--- src/rtl/serial_frame_tx.sv ---
// -----------------------------------------------------------------------------
// serial_frame_tx
//
// Parallel-to-serial frame transmitter. Each accepted word is sent on the
// one-bit line `x` as:
//   start marker (1) | DATA_W data bits, LSB first | [parity] | GAP_BITS zeros
// The line idles low. Every bit lasts BIT_DIV clock cycles.
//
// One holding register buffers the next word while the current one shifts
// out. When a word is waiting at the end of a gap, the next frame starts on
// the following bit, so back-to-back frames have no idle bit between them.
//
// Optional feature (compile-time macro):
//   SERIAL_FRAME_TX_PARITY_EN - when defined, an even-parity bit (XOR of the
//                               data bits) is sent after the data bits.
//
// Parameters:
//   DATA_W    data bits per frame
//   BIT_DIV   clock cycles per serial bit (>= 1)
//   GAP_BITS  idle-low bit times after each frame (>= 1)
//
// Ports:
//   clock       rising-edge clock
//   reset_n     asynchronous active-low reset, released synchronously
//   in_data     word to send
//   in_valid    in_data valid
//   in_ready    holding register empty; a word is taken when in_valid & in_ready
//   x           serial line, registered, idle low
//   busy        frame in progress (start marker through gap)
//   frame_done  one-cycle pulse on the last clock of the gap
//   sent_cnt    completed frames, wraps 16'hFFFF -> 0
//
// Output timing: x, busy, frame_done and sent_cnt are all registered from the
// current FSM state, so they trail the state register by one clock and stay
// aligned with each other. A word accepted at edge N shows its start marker
// on x from edge N+2.
// -----------------------------------------------------------------------------
module serial_frame_tx #(
  parameter int DATA_W   = 8,
  parameter int BIT_DIV  = 1,
  parameter int GAP_BITS = 2
) (
  input  logic              clock,
  input  logic              reset_n,
  input  logic [DATA_W-1:0] in_data,
  input  logic              in_valid,
  output logic              in_ready,
  output logic              x,
  output logic              busy,
  output logic              frame_done,
  output logic [15:0]       sent_cnt
);

  // Bit-timer width; keep at least one bit even when BIT_DIV == 1.
  localparam int TW = (BIT_DIV > 1) ? $clog2(BIT_DIV) : 1;
  // Bit index counter covers both the data bits and the gap bits.
  localparam int CW = $clog2(DATA_W + GAP_BITS + 1);

`ifdef SERIAL_FRAME_TX_PARITY_EN
  localparam int SW = 3;
  localparam logic [SW-1:0] S_IDLE   = 3'd0;
  localparam logic [SW-1:0] S_START  = 3'd1;
  localparam logic [SW-1:0] S_DATA   = 3'd2;
  localparam logic [SW-1:0] S_GAP    = 3'd3;
  localparam logic [SW-1:0] S_PARITY = 3'd4;
`else
  localparam int SW = 2;
  localparam logic [SW-1:0] S_IDLE   = 2'd0;
  localparam logic [SW-1:0] S_START  = 2'd1;
  localparam logic [SW-1:0] S_DATA   = 2'd2;
  localparam logic [SW-1:0] S_GAP    = 2'd3;
`endif

  logic [SW-1:0]     state_q, state_d;
  logic [TW-1:0]     timer_q, timer_d;
  logic [CW-1:0]     bit_q, bit_d;
  logic [DATA_W-1:0] sh_q, sh_d;
  logic [DATA_W-1:0] hold_q, hold_d;
  logic              hold_full_q, hold_full_d;
  logic              x_q, x_d;
  logic              busy_q, busy_d;
  logic              done_q, done_d;
  logic [15:0]       cnt_q, cnt_d;
`ifdef SERIAL_FRAME_TX_PARITY_EN
  logic              parity_q, parity_d;
`endif

  logic tick;    // last clock of the current bit time
  logic accept;  // handshake completes at the next edge
  logic load;    // hold -> sh transfer at the next edge

  assign tick   = (timer_q == TW'(BIT_DIV - 1));
  assign accept = in_valid & ~hold_full_q;

  always_comb begin
    state_d = state_q;
    timer_d = timer_q;
    bit_d   = bit_q;
    sh_d    = sh_q;
    hold_d  = hold_q;
    x_d     = 1'b0;
    done_d  = 1'b0;
    cnt_d   = cnt_q;
    load    = 1'b0;
`ifdef SERIAL_FRAME_TX_PARITY_EN
    parity_d = parity_q;
`endif

    // The bit timer only runs inside a frame so that every frame starts
    // with a full-length start bit.
    if (state_q != S_IDLE) begin
      timer_d = tick ? '0 : timer_q + 1'b1;
    end else begin
      timer_d = '0;
    end

    case (state_q)
      S_IDLE: begin
        x_d = 1'b0;
        if (hold_full_q) begin
          load    = 1'b1;
          state_d = S_START;
        end
      end

      S_START: begin
        x_d = 1'b1;
        if (tick) begin
          state_d = S_DATA;
          bit_d   = '0;
        end
      end

      S_DATA: begin
        x_d = sh_q[0];
        if (tick) begin
          sh_d = sh_q >> 1;
          if (bit_q == CW'(DATA_W - 1)) begin
            bit_d = '0;
`ifdef SERIAL_FRAME_TX_PARITY_EN
            state_d = S_PARITY;
`else
            state_d = S_GAP;
`endif
          end else begin
            bit_d = bit_q + 1'b1;
          end
        end
      end

`ifdef SERIAL_FRAME_TX_PARITY_EN
      S_PARITY: begin
        x_d = parity_q;
        if (tick) begin
          state_d = S_GAP;
          bit_d   = '0;
        end
      end
`endif

      S_GAP: begin
        x_d = 1'b0;
        if (tick) begin
          if (bit_q == CW'(GAP_BITS - 1)) begin
            done_d = 1'b1;
            cnt_d  = cnt_q + 16'd1;
            bit_d  = '0;
            // A waiting word starts immediately: no idle bit between frames.
            if (hold_full_q) begin
              load    = 1'b1;
              state_d = S_START;
            end else begin
              state_d = S_IDLE;
            end
          end else begin
            bit_d = bit_q + 1'b1;
          end
        end
      end

      default: begin
        state_d = S_IDLE;
      end
    endcase

    if (load) begin
      sh_d = hold_q;
`ifdef SERIAL_FRAME_TX_PARITY_EN
      // Parity is taken from the whole word now, since sh is consumed bit
      // by bit while the frame is sent.
      parity_d = ^hold_q;
`endif
    end

    // accept only happens with hold empty and load only with hold full,
    // so a same-cycle accept and load never clash over the register.
    if (accept) begin
      hold_d = in_data;
    end
    hold_full_d = (hold_full_q & ~load) | accept;

    busy_d = (state_q != S_IDLE);
  end

  always_ff @(posedge clock or negedge reset_n) begin
    if (!reset_n) begin
      state_q     <= S_IDLE;
      timer_q     <= '0;
      bit_q       <= '0;
      sh_q        <= '0;
      hold_q      <= '0;
      hold_full_q <= 1'b0;
      x_q         <= 1'b0;
      busy_q      <= 1'b0;
      done_q      <= 1'b0;
      cnt_q       <= '0;
`ifdef SERIAL_FRAME_TX_PARITY_EN
      parity_q    <= 1'b0;
`endif
    end else begin
      state_q     <= state_d;
      timer_q     <= timer_d;
      bit_q       <= bit_d;
      sh_q        <= sh_d;
      hold_q      <= hold_d;
      hold_full_q <= hold_full_d;
      x_q         <= x_d;
      busy_q      <= busy_d;
      done_q      <= done_d;
      cnt_q       <= cnt_d;
`ifdef SERIAL_FRAME_TX_PARITY_EN
      parity_q    <= parity_d;
`endif
    end
  end

  assign in_ready   = ~hold_full_q;
  assign x          = x_q;
  assign busy       = busy_q;
  assign frame_done = done_q;
  assign sent_cnt   = cnt_q;

endmodule

--- config.mk ---
export PLATFORM = asap7
export DESIGN_NAME = serial_frame_tx
export DESIGN_NICKNAME = d
export VERILOG_FILES = /design/src/rtl/serial_frame_tx.sv
export SDC_FILE = /design/constraint.sdc
export NUM_CORES = 1
export LEC_CHECK = 0
export ABC_AREA = 1
export ABC_CLOCK_PERIOD_IN_PS = 780
export BUFFER_PORTS_ARGS = -buffer_cell BUFx3_ASAP7_75t_R
export CORE_MARGIN = 2
export CORE_UTILIZATION = 38
export CORNER = WC
export CTS_BUF_LIST = BUFx16f_ASAP7_75t_R
export DETAILED_ROUTE_END_ITERATION = 16
export PLACE_DENSITY = 0.63
export SLEW_MARGIN = 20
export SYNTH_ARGS = -nofsm -noshare
export SYNTH_HDL_FRONTEND = slang
export SYNTH_SLANG_ARGS = --single-unit
--- constraint.sdc ---
# times in ps, capacitances in fF
create_clock -name clock -period 780 [get_ports clock]
set_clock_uncertainty 5 [all_clocks]
set_input_delay 0 -clock clock [delete_from_list [all_inputs] [get_ports clock]]
set_output_delay 0 -clock clock [all_outputs]
set_load 1 [all_outputs]
# Word-level counts from Yosys, hierarchy flattened
# Cells that the tools add are included.
op_classes:
  n_addsub: 3
  eq_ne: 12
  n_mux: 27
  bitwise_logic: 6
  n_reduce_logical: 9
op_table:
  columns: ["cell", "n"]
  rows:
  - ["$mux W8", 3]
  - ["$mux W4", 5]
  - ["$add A16 B1 Y16 const B", 1]
  - ["$mux W2", 6]
  - ["$ne A2 B2 Y1 const B", 6]
  - ["$pmux W4 S3", 1]
  - ["$mux W1", 9]
  - ["$pmux W2 S4", 1]
  - ["$reduce_and A6 Y1", 1]
  - ["$add A4 B1 Y4 const B", 1]
  - ["$eq A2 B2 Y1 const B", 2]
  - ["$eq A4 B1 Y1 const B", 1]
  - ["$eq A4 B3 Y1 const B", 1]
  - ["$reduce_and A4 Y1", 1]
  - ["$reduce_bool A2 Y1", 2]
  - ["$not A1 Y1", 3]
  - ["$pmux W1 S3", 1]
  - ["$reduce_and A3 Y1", 1]
  - ["$reduce_bool A3 Y1", 1]
  - ["$and A1 B1 Y1", 2]
  - ["$eq A2 B1 Y1 const B", 1]
  - ["$logic_not A2 Y1", 1]
  - ["$ne A2 B1 Y1 const B", 1]
  - ["$pmux W1 S2", 1]
  - ["4 further kinds", 4]
totals:
  ff_bits: 43
  output_inout_bits: 20
  word_cells: 67

# Longest topological paths before layout
# Gate-level depths: netlist of run 1.
depth:
  depth_word: 7
  ltp_mapped: 8
  mapped_depth_nobuf: 8

# Worst setup path after synthesis of run 1
# OpenSTA, ideal clock, no wires.
synth_path:
  kind: "reg2reg"
  startpoint: "register bit_q[1]"
  endpoint: "register cnt_q[14], in the netlist sent_cnt[14]"
  setup_time_ps: 34.3
  t_arrival_ps: 352.5
  slack_ps: 388.2
  stages_incl_launch_ff: 8
  n_path_buf: 0
  synth_period_minus_slack_ps: 391.8
  path_cell_list: "DFFASRHQNx1 INVx2 NOR2x1 NAND3x2 INVx5 NAND3x2 NOR2x1 XOR2x2"
synth_via:
  elab_chain_cells: 2
synth_lines:
  columns: ["element", "line_no", "source"]
  rows:
  - ["start, declared", "76", "logic [CW-1:0] bit_q, bit_d;"]
  - ["start signal, assigned", "223", "bit_q <= bit_d;"]
  - ["$eq A4 B1 Y1", "164", "if (bit_q == CW'(GAP_BITS - 1)) begin"]
  - ["$reduce_and A3 Y1 (no source line)", null, null]
  - ["end signal, assigned", "230", "cnt_q <= cnt_d;"]
  - ["end, declared", "83", "logic [15:0] cnt_q, cnt_d;"]
# Every way passes these cells.
# A chain may end at the register's enable or synchronous reset.

# Worst setup path in the final report of run 1
layout_path:
  startpoint: "register state_q[1]"
  endpoint: "register sh_q[7]"
layout_via:
  elab_chain_cells: 4
layout_lines:
  columns: ["element", "line_no", "source"]
  rows:
  - ["start, declared", "74", "logic [SW-1:0] state_q, state_d;"]
  - ["start signal, assigned", "221", "state_q <= state_d;"]
  - ["$eq A2 B2 Y1 / $logic_not A2 Y1 (equally long branches)", "117", "case (state_q)"]
  - ["$pmux W1 S2", "117", null]
  - ["$ne A2 B1 Y1 (no source line) / $reduce_bool A2 Y1 (equally long branches)", null, null]
  - ["$reduce_and A2 Y1 (no source line)", null, null]
  - ["end signal, assigned", "210", "sh_q <= '0;"]
  - ["end signal, assigned", "224", "sh_q <= sh_d;"]
  - ["end, declared", "77", "logic [DATA_W-1:0] sh_q, sh_d;"]
# Parallel ways exist; a longest one is shown, timed or not.

==> flow_metrics.env, run 1 <==
export IMPL_clock_fmax_ghz=2.30
export IMPL_critPathKind="flop to flop"
export IMPL_ctsResizeCount=0
export IMPL_io_buffers=30
export IMPL_grt_pass1_wl_um=931
export IMPL_worst_pin_slew_ps=197
export IMPL_post_dp_hpwl_um=427
export IMPL_cap_violations=0
export IMPL_wl_m3_um=264
export IMPL_dr_first_iter_drc_count=50
export IMPL_power_share_switching_pct=36.2
export IMPL_fin_crit_sh_pct=55.7
export IMPL_syn_avg_cell_area_um2=0.147
export IMPL_grt_max_degree=43
export IMPL_clockPowerShare_pct=24.7
export IMPL_overflow=0
export IMPL_route_m4_wl_um=53
export IMPL_grtUsageTotal_pct=4.01
export IMPL_finalWorstSetupSlack_ps=346
export IMPL_first_global_vias=1942
export IMPL_wl_per_cell_um=1.50
export IMPL_synth_seq_cells=42
export IMPL_cp_max_fo=9
export IMPL_critPathMaxStageDelay_ps=129
export IMPL_ys_types=29
export IMPL_cts_tree="done"
export IMPL_pwr_share_comb_pct=39.0
export IMPL_relSlewSlack_pct=38.6
export IMPL_final_cells=368
export IMPL_violations="negative hold slack"
export IMPL_path_clk_slew_ps=15
export IMPL_nets=312
export IMPL_drc=0
export IMPL_grt_setup_unrepaired="false"
export IMPL_yosysSeqAreaShare_pct=49.4
export IMPL_min_period_ps=434
export IMPL_p_seq_share_pct=36.3
export IMPL_netlist_instances=219
export IMPL_hold_class="primary input to async pin"
export IMPL_cts_buffer_depth=2
export IMPL_regToRegSetupSlack_ps=346
export IMPL_clock_sinks=42
export IMPL_slowest_stage="DFFASRHQNx1"
export IMPL_wl_um=551
export IMPL_via_per_inst=5.41
export IMPL_place_congestion=0.560
export IMPL_synthTopCellsByArea="DFFASRHQNx1 (49%), INVx1 (6.2%), XOR2x2 (5.0%)"
export IMPL_ys_flop_type="DFFASRHQNx1"
export IMPL_placed_area_um2=37.8
export IMPL_pre_cts_ws_ps=346
export IMPL_wl_m2_um=222
export IMPL_h_tree_depth=2
export IMPL_start_util_pct=39.6
export IMPL_cts_made_buffers=5
export IMPL_die_x_um=13.2
export IMPL_p_int_mw=0.140
export IMPL_reg2reg_depth=6
export IMPL_cp_num_buf_inv=1
export IMPL_async_reset_ff_share_pct=100
export IMPL_final_common_cell="INVx1"
export IMPL_crit_family="simple AND/OR/NAND/NOR gates"
export IMPL_clk_latency_ps=55
export IMPL_fin_util_pct=49.5
export IMPL_core_area_um2=81.3
export IMPL_max_vdd_ir_drop_mv=1.82
export IMPL_finalHoldViolations=7
export IMPL_required_ps=820
export IMPL_rows=33
export IMPL_synth_largest_area_cell="DFFASRHQNx1"
export IMPL_yosys_area_top_type_share_pct=49.4
export IMPL_final_layout_size_suffix_gt1_share_pct=26.8
export IMPL_finalSetupTns_ps=0
export IMPL_design_area_um2=40.3
export IMPL_arrival_ps=474
export IMPL_drt_pass1_iterations=2
export IMPL_r2r_start="state_q[1]"
export IMPL_antenna_cells=0
export IMPL_dp_cells=351
export IMPL_p_sw_mw=0.0796
export IMPL_drv_slew=0
export IMPL_routed_via_count=1990
export IMPL_root_buffer="BUFx16f"
export IMPL_power_mw=0.220
export IMPL_setup_viol=0
export IMPL_whs_ps=-3.53
export IMPL_die_area_um2=174
export IMPL_antenna_left=0
export IMPL_area_delta_synth_final_pct=25.0
export IMPL_cellPowerDensity_nw_per_um2=5460
export IMPL_power_leakage_nw=404
export IMPL_io_pins=31
export IMPL_reg2reg_to="sh_q[7]"
export IMPL_crit_chain="NOR2x2 > NAND3x2 > AO21x2 > INVx4 > NAND2x1 > OAI21x1"
export IMPL_final_cell_mix="INVx1 (47), DFFASRHQNx1 (42), TIEHIx1 (42)"
export IMPL_synth_area_um2=32.2
export IMPL_ys_warn_count=1
export IMPL_status="complete, but fails checks"
export IMPL_endpoint_kind="flop"
export IMPL_critPathLaunchType="flop"
export IMPL_die_h_um=13.2
area by class of cell:
type	count	area [um2]
clock buffers	5	1.60
clock inverters	3	0.160
fillers	435	41.0
inverters	50	2.32
multi-input cells	121	13.2
flip-flops and latches	42	15.9
well taps	66	1.92
tie cells	42	1.84
repair buffers	39	3.28
power groups by stage:
stage	sequential [mW]	combinational, mW	clock [mW]
2_1_floorplan	0.0751	0.0785	0
3_3_place_gp	0.0802	0.0855	0
4_1_cts	0.0800	0.0870	0.0548
5_1_grt	0.0811	0.0915	0.0565
6_report	0.0798	0.0858	0.0542
3_5_place_dp	0.0805	0.0861	0
worst max-delay path by stage:
stage,from,to,slack (ps),cells past startpoint
6_report,state_q[1],sh_q[7],346,6
4_1_cts,state_q[1],sh_q[7],346,6
2_1_floorplan,bit_q[1],sent_cnt[14],388,7
3_3_place_gp,state_q[0],sh_q[7],353,6
5_1_grt,state_q[1],sh_q[7],327,6
3_5_place_dp,state_q[1],sh_q[7],346,6
flip-flops by register name, summed over array words and instances, names as in the netlist, 2 cells and up:
name	cells
state_q	2
sh_q	8
hold_q	8
bit_q	4
sent_cnt	16
cell families (layout without fill, tap and decap cells):
group,Yosys count,after routing,synth area share (%)
and+or+nand+nor,74,74,23.8
DFF,42,42,49.4
AOI/OAI and AO/OA,35,35,11.3
other,1,42,0.136
buffers and inverters,55,97,9.37
xor gates and xnor gates,11,11,5.52
adders and majority gates,1,1,0.407
synthesized netlist by cell type, types with 2 or more instances:
library cell	n
AOI21x1	12
NAND3x1	8
AO21x1	13
AND3x1	17
NAND2x1	15
BUFx6f	2
OA21x2	3
NAND3x2	2
NOR2x1	17
XOR2x2	10
INVx2	2
DFFASRHQNx1	42
INVx1	46
BUFx2	2
OAI21x1	5
AND2x2	10
repair_timing:
| action | 4_1_cts | 5_1_grt |
|---|---|---|
| endpoints found under the hold margin | 50 | 0 |
| hold buffers | 9 | 0 |
| setup buffers | 0 | 0 |
routing by layer:
layer | vias up | GRT usage (%) | share of wire [%]
M4 | 16 | 2.22 | 9.6
M1 | 786 | - | -
M7 | - | 0 | 0
M2 | 1101 | 8.65 | 40
M6 | 0 | 0 | 0
M3 | 87 | 7.79 | 48
M5 | 0 | 0.917 | 2.0
Note: power is estimated with default switching activity, not from simulation.
==> run 2, diff against run 1 <==
- ABC_CLOCK_PERIOD_IN_PS: 780 -> 390
- PLACE_DENSITY: 0.63 -> 0.65
- clock period: 780 -> 390 ps (I/O delays scaled with it)
==> run 2 against run 1 <==
- the flow now finishes without violations
- die area did not move
- core utilization rose by 1.7 points
- routed wire length fell by 0.18%
- non-clock buffer count rose by 17
- sequential power rose by 87%
- cell count rose by 4.6%
- clock-buffer cell count did not move
- clock power rose by 100%
- combinational power rose by 130%
- via count rose by 3.5%
- critical path depth rose by 2
- design area rose by 3.5%
- largest power group unchanged
- highest routed layer unchanged
==> flow_metrics.env, run 2 (synthesis results as in run 1) <==
export IMPL_status="complete, no violations"
export IMPL_core_area_um2=81.3
export IMPL_cp_max_fo=9
export IMPL_io_pins=31
export IMPL_place_congestion=0.545
export IMPL_wl_per_cell_um=1.43
export IMPL_drv_slew=0
export IMPL_crit_cells=8
export IMPL_cellPowerDensity_nw_per_um2=11000
export IMPL_worst_pin_slew_ps=198
export IMPL_rows=33
export IMPL_largest_reg_flops=16
export IMPL_path_clk_slew_ps=15
export IMPL_final_cell_mix="INVx1 (48), DFFASRHQNx1 (42), TIEHIx1 (42)"
export IMPL_final_common_cell="INVx1"
export IMPL_arrival_ps=389
export IMPL_relSlewSlack_pct=38.3
export IMPL_crit_family="buffers and inverters"
export IMPL_finalHoldViolations=0
export IMPL_hp_start="in_valid"
export IMPL_reg2reg_to="sh_q[6]"
export IMPL_seq_area_um2=15.9
export IMPL_hold_class="primary input to flop"
export IMPL_grt_setup_unrepaired="false"
export IMPL_hold_depth=3
export IMPL_min_period_ps=371
export IMPL_cts_buffer_depth=2
export IMPL_final_layout_size_suffix_gt1_share_pct=30.4
export IMPL_r2r_start="state_q[0]"
export IMPL_routed_via_count=2059
export IMPL_finalSetupTns_ps=0
export IMPL_critPathMaxStageDelay_ps=103
export IMPL_nets=329
export IMPL_area_delta_synth_final_pct=29.4
export IMPL_root_buffer="BUFx16f"
export IMPL_cap_violations=0
export IMPL_io_buffers=30
export IMPL_die_area_um2=174
export IMPL_die_h_um=13.2
export IMPL_wl_um=550
export IMPL_top_usage_layer="M2"
export IMPL_start_util_pct=39.6
export IMPL_reg2reg_depth=8
export IMPL_drc=0
export IMPL_hold_path_end="hold_q[2]"
export IMPL_fillers=409
export IMPL_drt_pass1_iterations=3
export IMPL_critPathLaunchType="flop"
export IMPL_post_dp_hpwl_um=429
export IMPL_setup_viol=0
export IMPL_via_per_inst=5.35
export IMPL_first_global_vias=1983
export IMPL_antenna_left=0
export IMPL_clk_latency_ps=55
export IMPL_die_x_um=13.2
export IMPL_grt_pass1_wl_um=919
export IMPL_max_vdd_ir_drop_mv=3.07
export IMPL_cts_made_buffers=5
export IMPL_gr_usage_m4_pct=2.13
export IMPL_multi_input_area_um2=13.2
export IMPL_cts_tree="done"
export IMPL_clock_sinks=42
export IMPL_overflow=0
export IMPL_grt_max_degree=43
export IMPL_clock_fmax_ghz=2.70
export IMPL_critPathKind="flop to flop"
export IMPL_grtUsagem3_pct=7.74
export IMPL_antenna_cells=0
export IMPL_gr_usage_m2_pct=8.10
export IMPL_grtUsageTotal_pct=3.98
export IMPL_endpoint_kind="flop"
export IMPL_dr_first_iter_drc_count=26
export IMPL_regToRegSetupSlack_ps=19
export IMPL_slowest_stage="DFFASRHQNx1"
export IMPL_crit_chain="BUFx2 > INVx1 > NOR2x1 > INVx1 > BUFx6f > NOR2x1 > AOI21x1 > NAND2x1"
export IMPL_power_leakage_nw=429
export IMPL_fin_crit_sh_pct=95.0
export IMPL_fin_util_pct=51.2
export IMPL_h_tree_depth=2
export IMPL_required_ps=408
export IMPL_cp_num_buf_inv=4
-- run 2: cell count changes in the layout (fill, tap and decap cells not counted), sizes merged --
cell | previous run | this run
BUF | 44 | 61
-- run 2: stage by stage --
stage / setup WS, ps / hold WS, ps / area (um2) / cells / total power [mW]
finish: 19.4 / 2.75 / 41.7 / 385 / 0.459
global route: 6.28 / 4.35 / 41.7 / 385 / 0.477
CTS: 9.11 / 0.0665 / 41.1 / 379 / 0.456
detailed placement: 11.6 / 38.0 / 38.7 / 362 / 0.345
global placement: 15.1 / 37.0 / 38.7 / 362 / 0.343
floorplan: -1.79 / -33.2 / 34.0 / 260 / 0.307
-- run 2: worst max path at each step --
stage	end	from
2_1_floorplan	sent_cnt[14]	bit_q[1]
3_3_place_gp	sent_cnt[5]	bit_q[1]
3_5_place_dp	sent_cnt[5]	bit_q[1]
4_1_cts	sent_cnt[5]	bit_q[1]
5_1_grt	sent_cnt[5]	bit_q[1]
6_report	sh_q[6]	state_q[0]
-- run 2: worst reg2reg max path, stage by stage, from the launching register on --
cell	delay (ps)
DFFASRHQNx1	103
BUFx2	56
INVx1	33
NOR2x1	26
INVx1	19
BUFx6f	36
NOR2x1	25
AOI21x1	18
NAND2x1	18
-- run 2: report_power, final --
group          total, mW  internal, mW  switching, mW
clock network      0.109        0.0706         0.0381
logic              0.201        0.0919          0.109
registers          0.149         0.133         0.0162
total              0.459         0.295          0.163
-- run 2: cell type report --
cell class,instances,share of cell area [%]
Clock buffer,5,3.85
Clock inverter,3,0.385
Inverter,50,5.56
Multi-Input combinational cell,121,31.7
Sequential cell,42,38.2
Tap cell,66,4.62
Tie cell,42,4.41
Timing Repair Buffer,56,11.2
-- run 2: what timing repair did --
action / 4_1_cts / 5_1_grt
setup endpoints to repair: 0 / 6
hold buffers: 9 / 1
resized for setup: 0 / 1
setup buffers: 0 / 5
hold endpoints to repair: 50 / 1
-- run 2: per-layer routing --
layer | wire length (um) | up-vias
M1 | - | 821
M2 | 209 | 1141
M3 | 267 | 77
M4 | 52 | 20
M5 | 20 | 0
M6 | 0 | 0
M7 | 0 | -
